### src/rtl/pixel_crypt_pkg.sv
// Shared definitions for the pixel stream encryptor/decryptor pair:
// FSM encoding, default image geometry and LFSR keystream constants.
package pixel_crypt_pkg;

    typedef enum logic [1:0] {
        ST_IDLE  = 2'd0,
        ST_RUN   = 2'd1,
        ST_DRAIN = 2'd2
    } state_t;

    localparam int DEF_IMG_W = 320;
    localparam int DEF_IMG_H = 320;

    localparam logic [15:0] LFSR_TAPS     = 16'hB400;
    localparam logic [15:0] ZERO_SEED_SUB = 16'h0001;

endpackage

### src/rtl/lfsr_keystream.sv
// Galois LFSR keystream generator: holds the frame seed, restarts from it on
// demand and steps once per enabled cycle. Shared with the encryptor side.
module lfsr_keystream
    import pixel_crypt_pkg::*;
#(
    parameter int                LFSR_W = 16,
    parameter logic [LFSR_W-1:0] TAPS   = LFSR_TAPS
) (
    input  logic              clk,
    input  logic              rst_n,
    input  logic              seed_load,
    input  logic [LFSR_W-1:0] seed_in,
    input  logic              restart,
    input  logic              step,
    output logic [7:0]        ks
);

    logic [LFSR_W-1:0] seed_q, seed_d;
    logic [LFSR_W-1:0] lfsr_q, lfsr_d;

    always_comb begin
        seed_d = seed_q;
        lfsr_d = lfsr_q;
        if (seed_load) begin
            // an all-zero state would never leave zero
            seed_d = (seed_in == '0) ? LFSR_W'(ZERO_SEED_SUB) : seed_in;
            lfsr_d = seed_d;
        end else if (restart) begin
            lfsr_d = seed_q;
        end else if (step) begin
            lfsr_d = lfsr_q[0] ? ((lfsr_q >> 1) ^ TAPS) : (lfsr_q >> 1);
        end
    end

    always_ff @(posedge clk or negedge rst_n) begin
        if (!rst_n) begin
            seed_q <= LFSR_W'(ZERO_SEED_SUB);
            lfsr_q <= LFSR_W'(ZERO_SEED_SUB);
        end else begin
            seed_q <= seed_d;
            lfsr_q <= lfsr_d;
        end
    end

    assign ks = lfsr_q[7:0];

endmodule

### src/rtl/pixel_stream_decryptor.sv
// Decrypts an LFSR-XOR encrypted pixel stream and tags frame markers.
// Optional per-frame plaintext checksum port enabled by PIXEL_DEC_CHKSUM_EN.
module pixel_stream_decryptor
    import pixel_crypt_pkg::*;
#(
    parameter int                IMG_W  = DEF_IMG_W,
    parameter int                IMG_H  = DEF_IMG_H,
    parameter int                LFSR_W = 16,
    parameter logic [LFSR_W-1:0] TAPS   = LFSR_TAPS
) (
    input  logic              clk,
    input  logic              rst_n,
    input  logic [LFSR_W-1:0] key,
    input  logic              key_load,
    input  logic              in_valid,
    input  logic [7:0]        in_data,
    output logic              in_ready,
    output logic              out_valid,
    output logic [7:0]        out_data,
    input  logic              out_ready,
    output logic              out_sof,
    output logic              out_eol,
    output logic              out_eof,
    output logic              frame_done
`ifdef PIXEL_DEC_CHKSUM_EN
    ,
    output logic [15:0]       frame_sum
`endif
);

    localparam int CW = (IMG_W > 1) ? $clog2(IMG_W) : 1;
    localparam int RW = (IMG_H > 1) ? $clog2(IMG_H) : 1;
    localparam logic [CW-1:0] COL_LAST = CW'(IMG_W - 1);
    localparam logic [RW-1:0] ROW_LAST = RW'(IMG_H - 1);

    state_t        state_q, state_d;
    logic [CW-1:0] col_q, col_d;
    logic [RW-1:0] row_q, row_d;
    logic          out_valid_q, out_valid_d;
    logic [7:0]    out_data_q, out_data_d;
    logic          out_sof_q, out_sof_d;
    logic          out_eol_q, out_eol_d;
    logic          out_eof_q, out_eof_d;
    logic          frame_done_q, frame_done_d;

    logic [7:0] ks;
    logic [7:0] plain;
    logic       accept;
    logic       handoff;
    logic       last_col;
    logic       last_row;

    assign in_ready = (state_q == ST_RUN) && (!out_valid_q || out_ready) && !key_load;
    assign accept   = in_valid && in_ready;
    assign handoff  = out_valid_q && out_ready;
    assign last_col = (col_q == COL_LAST);
    assign last_row = (row_q == ROW_LAST);
    assign plain    = in_data ^ ks;

    // frame end rewinds the keystream so every frame reuses the same seed
    lfsr_keystream #(
        .LFSR_W (LFSR_W),
        .TAPS   (TAPS)
    ) u_keystream (
        .clk       (clk),
        .rst_n     (rst_n),
        .seed_load (key_load),
        .seed_in   (key),
        .restart   (accept && last_col && last_row),
        .step      (accept),
        .ks        (ks)
    );

    always_comb begin
        state_d      = state_q;
        col_d        = col_q;
        row_d        = row_q;
        out_valid_d  = out_valid_q;
        out_data_d   = out_data_q;
        out_sof_d    = out_sof_q;
        out_eol_d    = out_eol_q;
        out_eof_d    = out_eof_q;
        frame_done_d = 1'b0;

        if (handoff) begin
            out_valid_d = 1'b0;
            if (out_eof_q) begin
                frame_done_d = 1'b1;
                state_d      = ST_RUN;
            end
        end

        if (accept) begin
            out_valid_d = 1'b1;
            out_data_d  = plain;
            out_sof_d   = (col_q == '0) && (row_q == '0);
            out_eol_d   = last_col;
            out_eof_d   = last_col && last_row;
            if (last_col) begin
                col_d = '0;
                row_d = last_row ? '0 : row_q + RW'(1);
            end else begin
                col_d = col_q + CW'(1);
            end
            if (last_col && last_row) state_d = ST_DRAIN;
        end

        if (key_load) begin
            state_d     = ST_RUN;
            col_d       = '0;
            row_d       = '0;
            out_valid_d = 1'b0;
        end
    end

    always_ff @(posedge clk or negedge rst_n) begin
        if (!rst_n) begin
            state_q      <= ST_IDLE;
            col_q        <= '0;
            row_q        <= '0;
            out_valid_q  <= 1'b0;
            out_data_q   <= '0;
            out_sof_q    <= 1'b0;
            out_eol_q    <= 1'b0;
            out_eof_q    <= 1'b0;
            frame_done_q <= 1'b0;
        end else begin
            state_q      <= state_d;
            col_q        <= col_d;
            row_q        <= row_d;
            out_valid_q  <= out_valid_d;
            out_data_q   <= out_data_d;
            out_sof_q    <= out_sof_d;
            out_eol_q    <= out_eol_d;
            out_eof_q    <= out_eof_d;
            frame_done_q <= frame_done_d;
        end
    end

    assign out_valid  = out_valid_q;
    assign out_data   = out_data_q;
    assign out_sof    = out_sof_q;
    assign out_eol    = out_eol_q;
    assign out_eof    = out_eof_q;
    assign frame_done = frame_done_q;

`ifdef PIXEL_DEC_CHKSUM_EN
    logic [15:0] acc_q, acc_d;
    logic [15:0] frame_sum_q, frame_sum_d;

    always_comb begin
        acc_d       = acc_q;
        frame_sum_d = frame_sum_q;
        if (accept) acc_d = acc_q + {8'd0, plain};
        if (handoff && out_eof_q) begin
            frame_sum_d = acc_q;
            acc_d       = '0;
        end
        if (key_load) acc_d = '0;
    end

    always_ff @(posedge clk or negedge rst_n) begin
        if (!rst_n) begin
            acc_q       <= '0;
            frame_sum_q <= '0;
        end else begin
            acc_q       <= acc_d;
            frame_sum_q <= frame_sum_d;
        end
    end

    assign frame_sum = frame_sum_q;
`endif

endmodule

### config.mk
export PLATFORM = asap7
export DESIGN_NAME = pixel_stream_decryptor
export DESIGN_NICKNAME = d
export VERILOG_FILES = /design/src/rtl/pixel_crypt_pkg.sv /design/src/rtl/lfsr_keystream.sv /design/src/rtl/pixel_stream_decryptor.sv
export SDC_FILE = /design/constraint.sdc
export NUM_CORES = 1
export LEC_CHECK = 0
export ABC_AREA = 1
export BUFFER_PORTS_ARGS = -buffer_cell BUFx4_ASAP7_75t_R
export CORE_ASPECT_RATIO = 0.8
export CORE_MARGIN = 1.2
export CORE_UTILIZATION = 50
export CORNER = WC
export CTS_CLUSTER_DIAMETER = 5
export DETAILED_ROUTE_END_ITERATION = 10
export HOLD_SLACK_MARGIN = 8.0
export MAX_ROUTING_LAYER = M5
export PLACE_DENSITY = 0.68
export RECOVER_POWER = 25
export SYNTH_ARGS = -nofsm -noshare
export SYNTH_HDL_FRONTEND = slang
export SYNTH_SLANG_ARGS = --single-unit
### constraint.sdc
# times in ps, capacitances in fF
create_clock -name clk -period 680 [get_ports clk]
set_clock_uncertainty 5 [all_clocks]
set_input_delay 102 -clock clk [delete_from_list [all_inputs] [get_ports clk]]
set_output_delay 102 -clock clk [all_outputs]
set_load 3 [all_outputs]
# After elaboration in Yosys (flattened, before gate mapping)
# Cells that the tools add are included.
[classes] eq_ne=3 n_reduce_logical=19 bitwise=2 mux=22 n_addsub=2
[ops] operator="16-bit two-way mux" n=5
[ops] operator="9-bit two-way mux" n=7
[ops] operator="9-bit by 1-bit adder with 9-bit output (second input constant)" n=2
[ops] operator="9-bit equality test (second input constant)" n=2
[ops] operator="9-bit logical NOT" n=2
[ops] operator="16-bit logical NOT" n=1
[ops] operator="2-bit two-way mux" n=5
[ops] operator="1-bit logical AND" n=8
[ops] operator="8-bit bitwise XOR" n=1
[ops] operator="3-bit nonzero test" n=2
[ops] operator="1-bit two-way mux" n=5
[ops] operator="3-bit NOT with 4-bit output" n=1
[ops] operator="2-bit nonzero test" n=2
[ops] operator="2-bit by 1-bit equality test with 1-bit output (second input constant)" n=1
[ops] operator="1-bit logical NOT" n=2
[ops] operator="2-bit AND reduction" n=1
[ops] operator="1-bit logical OR" n=1
[totals] reg_bits=65 output_inout_bits=14 word_cells=59 in_bits=29

# Depth between registers and ports, before layout
# Gate-level depths: netlist (run 1).
[logic_depth] ltp_word=9 ltp_mapped=10 depth_no_buf=9

# By module
# Synthesis (run 1) repeated with hierarchy kept, for this count alone.
[unflattened] hier_cells=424 hier_area_um2=57.343
[by_module_without_submodules] mod="pixel_stream_decryptor" seq_area_each_um2=12.510 area_per_inst_um2=30.385 n_inst=1 cells_each=224
[by_module_without_submodules] mod="lfsr_keystream" seq_area_each_um2=12.131 area_per_inst_um2=26.958 n_inst=1 cells_each=200

# Worst setup path after synthesis (run 1)
# Ideal clock, no wire load.
[synth_timing] kind="input to register" startpoint="input key_load" endpoint="register row_q[2]" arrival_ps=392.8 stages=8 setup_time_ps=33.1 setup_slack_ps=249.1 path_buffers=1 required_ps=641.9 path_cell_list="BUFx3 > INVx4 > OAI21x1 > NAND2x2 > INVx4 > NAND2x2 > AND2x2 > AND2x4"
[synth_via] elab_chain_len=5 word_cells_on_any_way=7 cone_classes="1 x mux; 6 x reduce/logical"
[synth_rtl] element="start, declared" line="pixel_stream_decryptor.sv:14" text="input logic key_load,"
[synth_rtl] element="1-bit logical NOT" line="pixel_stream_decryptor.sv:53" text="assign in_ready = (state_q == ST_RUN) && (!out_valid_q || out_ready) && !key_load;"
[synth_rtl] element="1-bit logical AND" line="pixel_stream_decryptor.sv:53"
[synth_rtl] element="1-bit logical AND" line="pixel_stream_decryptor.sv:54" text="assign accept = in_valid && in_ready;"
[synth_rtl] element="2-bit nonzero test (no line)"
[synth_rtl] element="2-bit AND reduction (no line)"
[synth_rtl] element="end signal, assigned" line="pixel_stream_decryptor.sv:130" text="row_q <= row_d;"
[synth_rtl] element="end, declared" line="pixel_stream_decryptor.sv:38" text="logic [RW-1:0] row_q, row_d;"
# Several ways; a longest one is shown, not always the timed one.
# A chain may end at the register's enable or synchronous reset.

# Worst setup path after layout (run 1)
[layout_timing] startpoint="register state_q[1]" endpoint="register u_keystream.lfsr_q[0]"
[layout_via] elab_chain_len=8 word_cells_on_any_way=9 cone_classes="1 x eq/ne; 2 x mux; 6 x reduce/logical"
[layout_rtl] element="start, declared" line="pixel_stream_decryptor.sv:36" text="state_t state_q, state_d;"
[layout_rtl] element="start signal, assigned" line="pixel_stream_decryptor.sv:128" text="state_q <= state_d;"
[layout_rtl] element="2-bit by 1-bit equality test with 1-bit output *" line="pixel_stream_decryptor.sv:53"
[layout_rtl] element="1-bit logical AND * (2 in a row)" line="pixel_stream_decryptor.sv:53"
[layout_rtl] element="1-bit logical AND *" line="pixel_stream_decryptor.sv:54"
[layout_rtl] element="1-bit logical AND (2 in a row)" line="pixel_stream_decryptor.sv:69" text=".restart (accept && last_col && last_row),"
[layout_rtl] element="16-bit two-way mux" line="lfsr_keystream.sv:28" text="end else if (restart) begin"
[layout_rtl] element="16-bit two-way mux" line="lfsr_keystream.sv:24" text="if (seed_load) begin"
[layout_rtl] element="end signal, assigned" line="lfsr_keystream.sv:38" text="lfsr_q <= LFSR_W'(ZERO_SEED_SUB);"
[layout_rtl] element="end signal, assigned" line="lfsr_keystream.sv:41" text="lfsr_q <= lfsr_d;"
[layout_rtl] element="end, declared" line="lfsr_keystream.sv:19" text="logic [LFSR_W-1:0] lfsr_q, lfsr_d;"
# Every way passes the cells marked *; elsewhere a longest branch is shown, timed or not.

==> results by group, run 1 <==
Clocking
  • Post-CTS resize count: 0
  • Clock Path Buffers: 2
  • Sink Count: between 60 and 70
  • CTS buffer count: 9
  • Post-CTS setup buffers: 0
  • TritonCTS clock tree: built
  • CTS clock-pin slew for the worst setup and hold paths: between 30 and 40 ps
  • H-tree lvl count: 3
  • Root Driver: BUFx4
  • Worst-skew pair later-pin latency: around 90 ps
  • Hold Buf Count CTS: 0

Final layout
  • Post-layout util: 0.616
  • Final nets: 520
  • Final instance area: roughly 63 µm²
  • P&R area growth vs syn: 17.1%
  • Share of post-route cells with drive strength above 1: 0.240
  • # diodes: 0

Critical path
  • Req. time, crit path: between 700 and 800 ps
  • Crit path capture type: flop
  • Critical path cell sequence: INVx1, NOR2x1, NAND2x1, NOR2x1, NAND2x2, NOR2x2, NAND2x1, NAND2x1, NAND3x1
  • WS Path Type: reg2reg
  • Critical path depth in cells: 9
  • Path depth of the worst reg2reg path: 9
  • CP dominant cell by count: NAND2x1
  • Data arrival, critical path: between 500 and 600 ps
  • CP Launch Type: flop
  • Slowest CP cell: DFFASRHQNx1
  • Delay-heaviest family, CP: simple AND/OR/NAND/NOR gates
  • WP buf/inv: 1
  • CP max stage delay: about 100 ps
  • Crit-path max FO: 15

Die
  • Core Region: between 100 and 150 µm²
  • Starting Density: 0.526
  • # rows: 33
  • Chip width: between 10 and 15 µm
  • Die height: between 10 and 15 µm
  • Boundary Pins: between 40 and 50
  • Die area: around 160 µm²

Routing
  • Routed M2 length: about 420 µm
  • Remaining antenna violation count after routing: 0
  • WL final: between 900 and 1000 µm
  • WL per Instance: between 1.5 and 2 µm
  • Via density: 6.28
  • Drc violations: 0
  • Iteration-0 DRC Markers: between 60 and 70
  • Pre-antenna DRT Iters: 4
  • WL M3: between 400 and 500 µm
  • Total number of vias: between 3,000 and 4,000
  • M4 WL post-DR: 80 µm

Synth
  • Post-synth cell types: 34
  • Post-Syn Area per Cell: approximately 0.14 µm²
  • Sequential area share after synthesis: 0.455
  • Synth async-reset ratio: 1.00
  • Mapped Area: 54.2 µm²
  • Synth warnings: 1
  • Synth Register Bits: 65
  • Main synth FF type: DFFASRHQNx1
  • Cells after synthesis: 392

Worst hold path
  • Hold WC Path Type: in2reg
  • Hold Path Stages: 2

Power
  • Leakage Power: ~600 nW
  • Tot Pwr: 0.200 mW
  • Pwr dens: 3160 nW/µm²
  • Peak supply drop: 0.970 mV

GRT
  • Vias in the first global route: 3,322
  • Total GRT Usage: 0.100
  • Grt ovf: 0
  • First-pass GRT wire length: 1610 µm
  • Largest net degree at the start of global routing: 66

Timing
  • Setup violators final: 0
  • Final setup margin: approximately 140 ps
  • Unrepaired setup endpoints after global routing: false
  • Final hold violations: 0
  • Fin Setup TNS: 0 ps
  • Tcrit/Tclk final: 0.789
  • Final min period: between 500 and 600 ps
  • F_max: 1.86 GHz
  • Worst-margin pin slew: 450 ps
  • Slew Limit Fails: between 60 and 70
  • Slew headroom: -0.408

Run status
  • Status: finished with violations
  • Failing checks: max-slew violations

Placed design
  • Place WS: approximately 120 ps
  • Post-placement cell area: about 60 µm²
  • Final RePlAce weighted congestion: ~0.59
  • I/O Buffers: 42
  • Post-DP HPWL: approximately 700 µm

Job
  • Maxcap violations: 0
-- state kept, by name (all words and copies together) (netlist names) --
register            flops
frame_done              1
out_eof                 1
u_keystream.seed_q     16
u_keystream.lfsr_q     16
state_q                 2
out_sof                 1
out_data                8
row_q                   9
out_eol                 1
out_valid               1
col_q                   9
-- metal layers --
| layer | share of wire | vias up | track usage |
|---|---|---|---|
| M2 | 0.44 | 1970 | 0.193 |
| M7 | 0 | - | - |
| M6 | 0 | 0 | - |
| M4 | 0.083 | 32 | 0.0262 |
| M5 | 0.029 | 0 | 0.0199 |
| M3 | 0.45 | 167 | 0.139 |
| M1 | - | 1363 | - |
-- report_power, final --
group          internal, mW  switching [mW]  total (mW)
logic                0.0238          0.0264      0.0506
clock network        0.0376          0.0308      0.0684
registers            0.0751         0.00610      0.0813
-- layout by cell type (no fill, tap or decap), types with 4 or more instances in the layout --
| cell type | Yosys | final |
|---|---|---|
| BUFx4 | 0 | 50 |
| OAI21x1 | 30 | 30 |
| AO21x1 | 46 | 46 |
| OA21x2 | 6 | 6 |
| NAND2x2 | 4 | 4 |
| AND4x1 | 4 | 4 |
| NOR2x1 | 41 | 41 |
| NAND2x1 | 18 | 18 |
| XNOR2x2 | 10 | 10 |
| TIEHIx1 | 1 | 65 |
| NAND3x1 | 5 | 5 |
| AND3x1 | 9 | 9 |
| INVx1 | 64 | 64 |
| DFFASRHQNx1 | 65 | 65 |
| AOI21x1 | 18 | 18 |
| AND2x2 | 24 | 24 |
| BUFx2 | 14 | 7 |
-- stage by stage --
stage	instances	hold WS (ps)
3_5_place_dp	546	76.3
6_report	562	51.6
2_1_floorplan	456	54.2
5_1_grt	562	46.9
3_3_place_gp	546	75.7
4_1_cts	562	49.9
-- logic make-up (layout without fill, tap and decap cells) --
group	count (synthesis)	count (layout)	share of synthesized area
AND/OR/NAND/NOR	115	115	0.208
AO/OA/AOI/OAI	107	107	0.207
buffers and inverters	92	132	0.0942
flip-flops	65	65	0.455
XOR/XNOR	12	12	0.0355
other	1	65	0.000807
-- worst paths after layout --
| path | startpoint | end | slack, ps |
|---|---|---|---|
| worst max-delay path | state_q[1]$_DFF_PN0_ | u_keystream.lfsr_q[0]$_DFFE_PN1P_ | 143 |
| worst min-delay path | out_ready | frame_done$_DFF_PN0_ | 52 |
| worst max register to register | state_q[1]$_DFF_PN0_ | u_keystream.lfsr_q[0]$_DFFE_PN1P_ | 143 |
| worst min register to register | u_keystream.seed_q[11]$_DFFE_PN0P_ | u_keystream.lfsr_q[11]$_DFFE_PN0P_ | 73 |
| max in group asynchronous | rst_n | u_keystream.lfsr_q[0]$_DFFE_PN1P_ | 384 |
| min in group asynchronous | rst_n | u_keystream.seed_q[13]$_DFFE_PN0P_ | 105 |
-- cell usage after synthesis, drive strengths merged (2+ instances only) --
cell / count / share of area
INV: 70 / 0.060
DFFASRHQN: 65 / 0.45
AO21: 46 / 0.074
NOR2: 42 / 0.069
OAI21: 30 / 0.065
AND2: 25 / 0.041
BUF: 22 / 0.034
NAND2: 22 / 0.040
AOI21: 18 / 0.039
XNOR2: 10 / 0.030
AND3: 9 / 0.015
NAND3: 6 / 0.020
OA21: 6 / 0.011
AND4: 4 / 0.0075
NOR3: 3 / 0.0089
OR3: 3 / 0.0048
AO32: 2 / 0.0043
AOI211: 2 / 0.0065
XOR2: 2 / 0.0059
-- cell type report --
class                           count  area (µm²)
Clock buffer                       15        1.79
Tie cell                           65        2.84
Tap cell                           66        1.92
Clock inverter                      1      0.0729
Inverter                           70        3.24
Timing Repair Buffer               46        4.55
Multi-Input combinational cell    234        24.4
Fill cell                         591        39.5
Sequential cell                    65        24.6
Note: power is estimated with default switching activity, not from simulation.
==> inputs of run 2 (changes only) <==
--- a/config.mk
+++ b/config.mk
@@ -5,7 +5,7 @@
 export SDC_FILE = /design/constraint.sdc
 export NUM_CORES = 1
 export LEC_CHECK = 0
-export ABC_AREA = 1
+export ABC_AREA = 0
 export BUFFER_PORTS_ARGS = -buffer_cell BUFx4_ASAP7_75t_R
 export CORE_ASPECT_RATIO = 0.8
 export CORE_MARGIN = 1.2
==> constraint.sdc (replaced) <==
# times in ps, capacitances in fF
create_clock -name clk -period 520 [get_ports clk]
set_clock_uncertainty 5 [all_clocks]
set_input_delay 78 -clock clk [delete_from_list [all_inputs] [get_ports clk]]
set_output_delay 78 -clock clk [all_outputs]
set_load 3 [all_outputs]
==> results by group, run 2 <==
Worst hold path
  • HP Start: key[10]
  • Hold WC Path Type: in2reg
  • Hold Path Stages: 2
  • Hold EP: u_keystream.seed_q[10]$_DFFE_PN0P_

Routing
  • M4 WL post-DR: 94 µm
  • Drc violations: 0
  • Routed M2 length: between 300 and 400 µm
  • WL M3: 431 µm
  • Remaining antenna violation count after routing: 0
  • Iteration-0 DRC Markers: just under 70
  • WL per Instance: about 1.8 µm
  • Pre-antenna DRT Iters: 4
  • Total number of vias: 3,474
  • WL final: around 950 µm
  • Via density: 6.51

GRT
  • Total GRT Usage: 0.101
  • Grt ovf: 0
  • M2 usage: 0.191
  • M3 usage: 0.141
  • Global route hottest layer: M2
  • Grt M4 use: 0.0303
  • Vias in the first global route: ~3,200
  • First-pass GRT wire length: between 1500 and 2000 µm
  • Largest net degree at the start of global routing: 66

Clocking
  • Clock Path Buffers: 2
  • Root Driver: BUFx4
  • CTS clock-pin slew for the worst setup and hold paths: slightly above 30 ps
  • Worst-skew pair later-pin latency: between 80 and 90 ps
  • TritonCTS clock tree: built
  • CTS buffer count: 9
  • H-tree lvl count: 3
  • Hold Buf Count CTS: 0
  • Sink Count: 65
  • Post-CTS setup buffers: 0

Power
  • Combinational power share: 0.244
  • Leakage Power: ~610 nW
  • Pwr dens: between 4000 and 5000 nW/µm²
  • Clk pwr share: 0.336
  • Sw Share: 0.301
  • Int Pwr: approximately 0.18 mW
  • Sequential Power Share: 0.419
  • P_sw: roughly 0.077 mW
  • Peak supply drop: 2.49 mV

Die
  • # rows: 32
  • Core Region: between 90 and 100 µm²
  • Die height: between 10 and 15 µm
  • Chip width: around 14 µm
  • Boundary Pins: 43
  • Die area: approximately 160 µm²
  • Starting Density: 0.525

Critical path
  • Req. time, crit path: 596 ps
  • WS Path Type: reg2reg
  • Crit path capture type: flop
  • WP buf/inv: 3
  • Crit-path max FO: 14
  • CP Launch Type: flop
  • Slowest CP cell: DFFASRHQNx1
  • Delay-heaviest family, CP: simple AND/OR/NAND/NOR gates
  • Data arrival, critical path: 577 ps
  • Launching point of the worst reg2reg path: out_valid$_DFFE_PN0P_
  • CP max stage delay: slightly below 100 ps
  • Path depth of the worst reg2reg path: 8
  • CP dominant cell by count: BUFx2
  • Reg2reg end: u_keystream.lfsr_q[4]$_DFFE_PN0P_
  • Critical path cell sequence: NOR2x1, OR5x1, BUFx2, BUFx2, NAND2x1, BUFx4f, OAI21x1, OR3x1
  • Reg2reg setup slack: slightly below 20 ps

Timing
  • Unrepaired setup endpoints after global routing: false
  • Final setup margin: about 20 ps
  • Final min period: ~500 ps
  • Final hold violations: 0
  • Tcrit/Tclk final: 0.962
  • Fin Setup TNS: 0 ps
  • F_max: between 1.5 and 2 GHz
  • Setup violators final: 0
  • Slew Limit Fails: 66
  • Slew headroom: -0.390
  • Worst-margin pin slew: 445 ps
  • Hold_ws: approximately 30 ps

Final layout
  • # diodes: 0
  • Layout fillers: 530
  • Most frequent cells in the layout: DFFASRHQNx1 (65), TIEHIx1 (65), BUFx4 (50), INVx1 (37), OR3x1 (28)
  • Final instance area: 61.3 µm²
  • Biggest regs: u_keystream.lfsr_q x16, u_keystream.seed_q x16
  • P&R area growth vs syn: 21.0%
  • Final nets: about 490
  • Share of post-route cells with drive strength above 1: 0.287

Synth
  • Synth async-reset ratio: 1.00
  • Top cell type's share of synthesized area: 0.486
  • Main synth FF type: DFFASRHQNx1
  • Synth Register Bits: 65
  • Cells after synthesis: about 350
  • Mapped Area: between 50 and 60 µm²
  • Synth warnings: 1
  • Post-synth cell types: 27
  • Top post-synthesis cells by area: DFFASRHQNx1 (49%), OAI21x1 (6.2%), OR3x1 (4.8%)
  • Synth cell count leaders: DFFASRHQNx1 (65), INVx1 (37), OR3x1 (28), OAI21x1 (27), AND3x1 (22)
  • Sequential area share after synthesis: 0.486
  • Largest area contributor in the netlist: DFFASRHQNx1
  • Top-count cell post-synth: DFFASRHQNx1
  • Post-Syn Area per Cell: 0.146 µm²

Job
  • Maxcap violations: 0

Placed design
  • Post-DP HPWL: just over 700 µm
  • Final RePlAce weighted congestion: roughly 0.66
  • Place WS: 13.0 ps
  • I/O Buffers: 42
  • Post-placement cell area: slightly below 60 µm²

Run status
  • Status: finished with violations
  • Failing checks: max-slew violations
==> run 2: changes by cell type after synthesis, sizes merged, moves of 13 or more <==
cell | previous run | this run
AO21 | 46 | 21
AOI21 | 18 | 0
AND3 | 9 | 22
OR3 | 3 | 28
INV | 70 | 37
NOR2 | 42 | 20
==> run 2: final cells by class <==
type | count | area [µm²] | area share
inverters | 37 | 1.62 | 0.0264
well taps | 64 | 1.87 | 0.0304
repair buffers | 66 | 6.15 | 0.100
clock inverters | 1 | 0.0729 | 0.00119
tie cells | 65 | 2.84 | 0.0464
flip-flops and latches | 65 | 24.6 | 0.402
clock buffers | 15 | 1.72 | 0.0281
multi-input cells | 221 | 22.4 | 0.365
==> run 2: cell families after synthesis <==
family	count (synthesis)	share of synthesized area
other cells	1	0.000863
flops	65	0.486
buf+inv	59	0.0708
compound gates	63	0.131
simple gates	141	0.257
xor+xnor	17	0.0538
==> run 2: how the worst max path moves through the flow <==
stage                                     start                            endpoint  slack [ps]  cells past startpoint
final                     out_valid$_DFFE_PN0P_   u_keystream.lfsr_q[4]$_DFFE_PN0P_          20                      8
after global routing      out_valid$_DFFE_PN0P_   u_keystream.lfsr_q[1]$_DFFE_PN0P_           3                      8
after CTS                 out_valid$_DFFE_PN0P_   u_keystream.lfsr_q[1]$_DFFE_PN0P_          16                      8
after detailed placement              out_ready   u_keystream.lfsr_q[5]$_DFFE_PN0P_          13                      9
after global placement                out_ready   u_keystream.lfsr_q[9]$_DFFE_PN0P_          20                      9
after floorplan            col_q[1]$_DFFE_PN0P_  u_keystream.lfsr_q[14]$_DFFE_PN0P_          42                      7
==> run 2: worst register-to-register path, stage by stage, from the launching register on <==
cell and delay, ps:
DFFASRHQNx1 99, NOR2x1 32, OR5x1 90, BUFx2 55, BUFx2 59, NAND2x1 29, BUFx4f 57, OAI21x1 26
OR3x1 45
==> run 2: layer usage <==
metal,vias up,part of all wire
M5,0,0.036
M2,1913,0.41
M7,-,0
M3,184,0.45
M4,37,0.099
M1,1340,-
M6,0,0
==> run 2: metrics by stage <==
stage / std cells / util / total power, mW
floorplan: 410 / - / 0.153
global placement: 518 / 0.616 / 0.171
detailed placement: 518 / 0.616 / 0.172
CTS: 534 / 0.635 / 0.256
global route: 534 / 0.635 / 0.264
finish: 534 / 0.635 / 0.255
==> run 2: power groups by stage <==
stage,Clock (mW),Combinational [mW],Sequential [mW]
2_1_floorplan,0,0.0435,0.109
3_3_place_gp,0,0.0618,0.109
3_5_place_dp,0,0.0625,0.109
4_1_cts,0.0866,0.0626,0.107
5_1_grt,0.0904,0.0660,0.108
6_report,0.0859,0.0624,0.107
==> run 2: what timing repair did <==
action,CTS,global route
hold endpoints to repair,0,0
setup endpoints to repair,0,7
resized for setup,0,1
==> inputs of run 3 (changes only) <==
--- a/config.mk
+++ b/config.mk
@@ -9,14 +9,15 @@
 export BUFFER_PORTS_ARGS = -buffer_cell BUFx4_ASAP7_75t_R
 export CORE_ASPECT_RATIO = 0.8
 export CORE_MARGIN = 1.2
-export CORE_UTILIZATION = 50
+export CORE_UTILIZATION = 25
 export CORNER = WC
 export CTS_CLUSTER_DIAMETER = 5
 export DETAILED_ROUTE_END_ITERATION = 10
 export HOLD_SLACK_MARGIN = 8.0
 export MAX_ROUTING_LAYER = M5
-export PLACE_DENSITY = 0.68
+export PLACE_DENSITY = 0.4
 export RECOVER_POWER = 25
 export SYNTH_ARGS = -nofsm -noshare
 export SYNTH_HDL_FRONTEND = slang
 export SYNTH_SLANG_ARGS = --single-unit
+export TNS_END_PERCENT = 50
==> results by group, run 3 (synthesis results as in run 2) <==
Run status
  • Status: finished with violations
  • Failing checks: max-slew violations

Power
  • Leakage Power: between 600 and 700 nW
  • Sequential Power Share: 0.427
  • Pwr dens: between 4000 and 5000 nW/µm²
  • Sw Share: 0.338
  • Clk pwr share: 0.322
  • Combinational power share: 0.252
  • P_sw: 0.0847 mW
  • Int Pwr: ~0.17 mW
  • Peak supply drop: ~1.3 mV

Die
  • Boundary Pins: 43
  • Die height: around 15 µm
  • Core Region: slightly below 200 µm²
  • Starting Density: 0.257
  • # rows: 46
  • Chip width: around 18 µm
  • Die area: between 200 and 300 µm²

Critical path
  • Crit path capture type: flop
  • Data arrival, critical path: approximately 550 ps
  • Reg2reg end: row_q[3]$_DFFE_PN0P_
  • Worst Setup SP: col_q[5]$_DFFE_PN0P_
  • Launching point of the worst reg2reg path: col_q[5]$_DFFE_PN0P_
  • Reg2reg setup slack: around 29 ps
  • Path depth of the worst reg2reg path: 7
  • WS Path Type: reg2reg
  • Crit-path max FO: 6
  • CP Launch Type: flop
  • Req. time, crit path: slightly below 600 ps

Timing
  • Final setup margin: 29.0 ps
  • Final hold violations: 0
  • F_max: 2.04 GHz
  • Final min period: 491 ps
  • Setup violators final: 0
  • Unrepaired setup endpoints after global routing: false
  • Tcrit/Tclk final: 0.944
  • Worst-margin pin slew: 389 ps
  • Slew Limit Fails: 55
  • Fin Setup TNS: 0 ps
  • Slew headroom: -0.214

Clocking
  • Clock Path Buffers: 2
  • Hold Buf Count CTS: 0
  • Worst-skew pair later-pin latency: roughly 94 ps
  • CTS clock-pin slew for the worst setup and hold paths: 37 ps
  • Post-CTS setup buffers: 0
  • CTS buffer count: 9
  • Root Driver: BUFx4
  • H-tree lvl count: 3
  • Sink Count: 65
  • TritonCTS clock tree: built
  • Post-CTS resize count: 0

GRT
  • Total GRT Usage: 0.0667
  • First-pass GRT wire length: 1790 µm
  • Grt ovf: 0
  • Global route hottest layer: M2
  • Vias in the first global route: 3,272
  • M3 usage: 0.0799
  • Largest net degree at the start of global routing: 55
  • Grt M4 use: 0.0176
  • M2 usage: 0.140

Placed design
  • Place WS: between 20 and 25 ps
  • I/O Buffers: 42
  • Post-DP HPWL: just over 800 µm
  • Final RePlAce weighted congestion: between 0.5 and 0.6

Routing
  • Pre-antenna DRT Iters: 4
  • Drc violations: 0
  • WL per Instance: 1.99 µm
  • WL M3: roughly 440 µm
  • Total number of vias: ~3,500
  • Via density: 6.18
  • Remaining antenna violation count after routing: 0
  • Iteration-0 DRC Markers: 45
  • WL final: roughly 1100 µm
  • Routed M2 length: between 500 and 600 µm
  • M4 WL post-DR: 65 µm

Final layout
  • Share of post-route cells with drive strength above 1: 0.296
  • P&R area growth vs syn: 23.3%
  • Final nets: 500
  • Biggest regs: u_keystream.lfsr_q x16, u_keystream.seed_q x16
  • # diodes: 0
  • Most frequent cells in the layout: DFFASRHQNx1 (65), TIEHIx1 (65), BUFx4 (50), INVx1 (37), OR3x1 (28)

Worst hold path
  • HP Start: key_load
  • Hold WC Path Type: in2reg
  • Hold Path Stages: 2
  • Hold EP: state_q[0]$_DFF_PN0_

Job
  • Maxcap violations: 0
==> run 3: worst max-delay path, cell delays in order (launching register included) <==
cell         delay [ps]
DFFASRHQNx1         108
OR4x1                77
OR2x2                46
BUFx2                40
OR5x1                81
BUFx2                47
OAI21x1              20
AND3x1               38
==> run 3: worst max path at each step <==
stage / to / slack (ps) / depth (start not counted)
finish: row_q[3]$_DFFE_PN0P_ / 29 / 7
global route: row_q[3]$_DFFE_PN0P_ / 14 / 7
CTS: row_q[3]$_DFFE_PN0P_ / 30 / 7
detailed placement: row_q[4]$_DFFE_PN0P_ / 24 / 8
global placement: row_q[3]$_DFFE_PN0P_ / 25 / 8
floorplan: u_keystream.lfsr_q[14]$_DFFE_PN0P_ / 42 / 7
==> run 3: final cells by class <==
| cell class | instances | area (µm²) |
|---|---|---|
| clock buffers | 10 | 1.09 |
| clock inverters | 6 | 0.510 |
| fillers | 966 | 135 |
| inverters | 37 | 1.62 |
| multi-input cells | 221 | 22.4 |
| flip-flops and latches | 65 | 24.6 |
| well taps | 92 | 2.68 |
| tie cells | 65 | 2.84 |
| repair buffers | 72 | 6.71 |
==> run 3: through the flow <==
stage / hold slack, ps / utilization / instances / area, µm² / power, mW
after global routing: 15.9 / 0.317 / 568 / 62.5 / 0.261
final: 22.2 / 0.317 / 568 / 62.5 / 0.250
after detailed placement: 79.1 / 0.309 / 552 / 60.9 / 0.173
after global placement: 77.9 / 0.309 / 552 / 60.9 / 0.173
after CTS: 17.8 / 0.317 / 568 / 62.5 / 0.254
after floorplan: 30.2 / - / 410 / 53.5 / 0.153
==> run 3: power groups by stage <==
stage,registers (mW),clock network (mW),logic (mW)
finish,0.107,0.0806,0.0630
global route,0.108,0.0865,0.0670
CTS,0.107,0.0833,0.0638
detailed placement,0.109,0,0.0636
global placement,0.109,0,0.0636
floorplan,0.109,0,0.0435
==> run 3: layer usage <==
layer | part of all wire | vias to the layer above
M7 | 0 | -
M6 | 0 | 0
M5 | 0.033 | 0
M4 | 0.058 | 26
M3 | 0.39 | 129
M2 | 0.52 | 2004
M1 | - | 1352
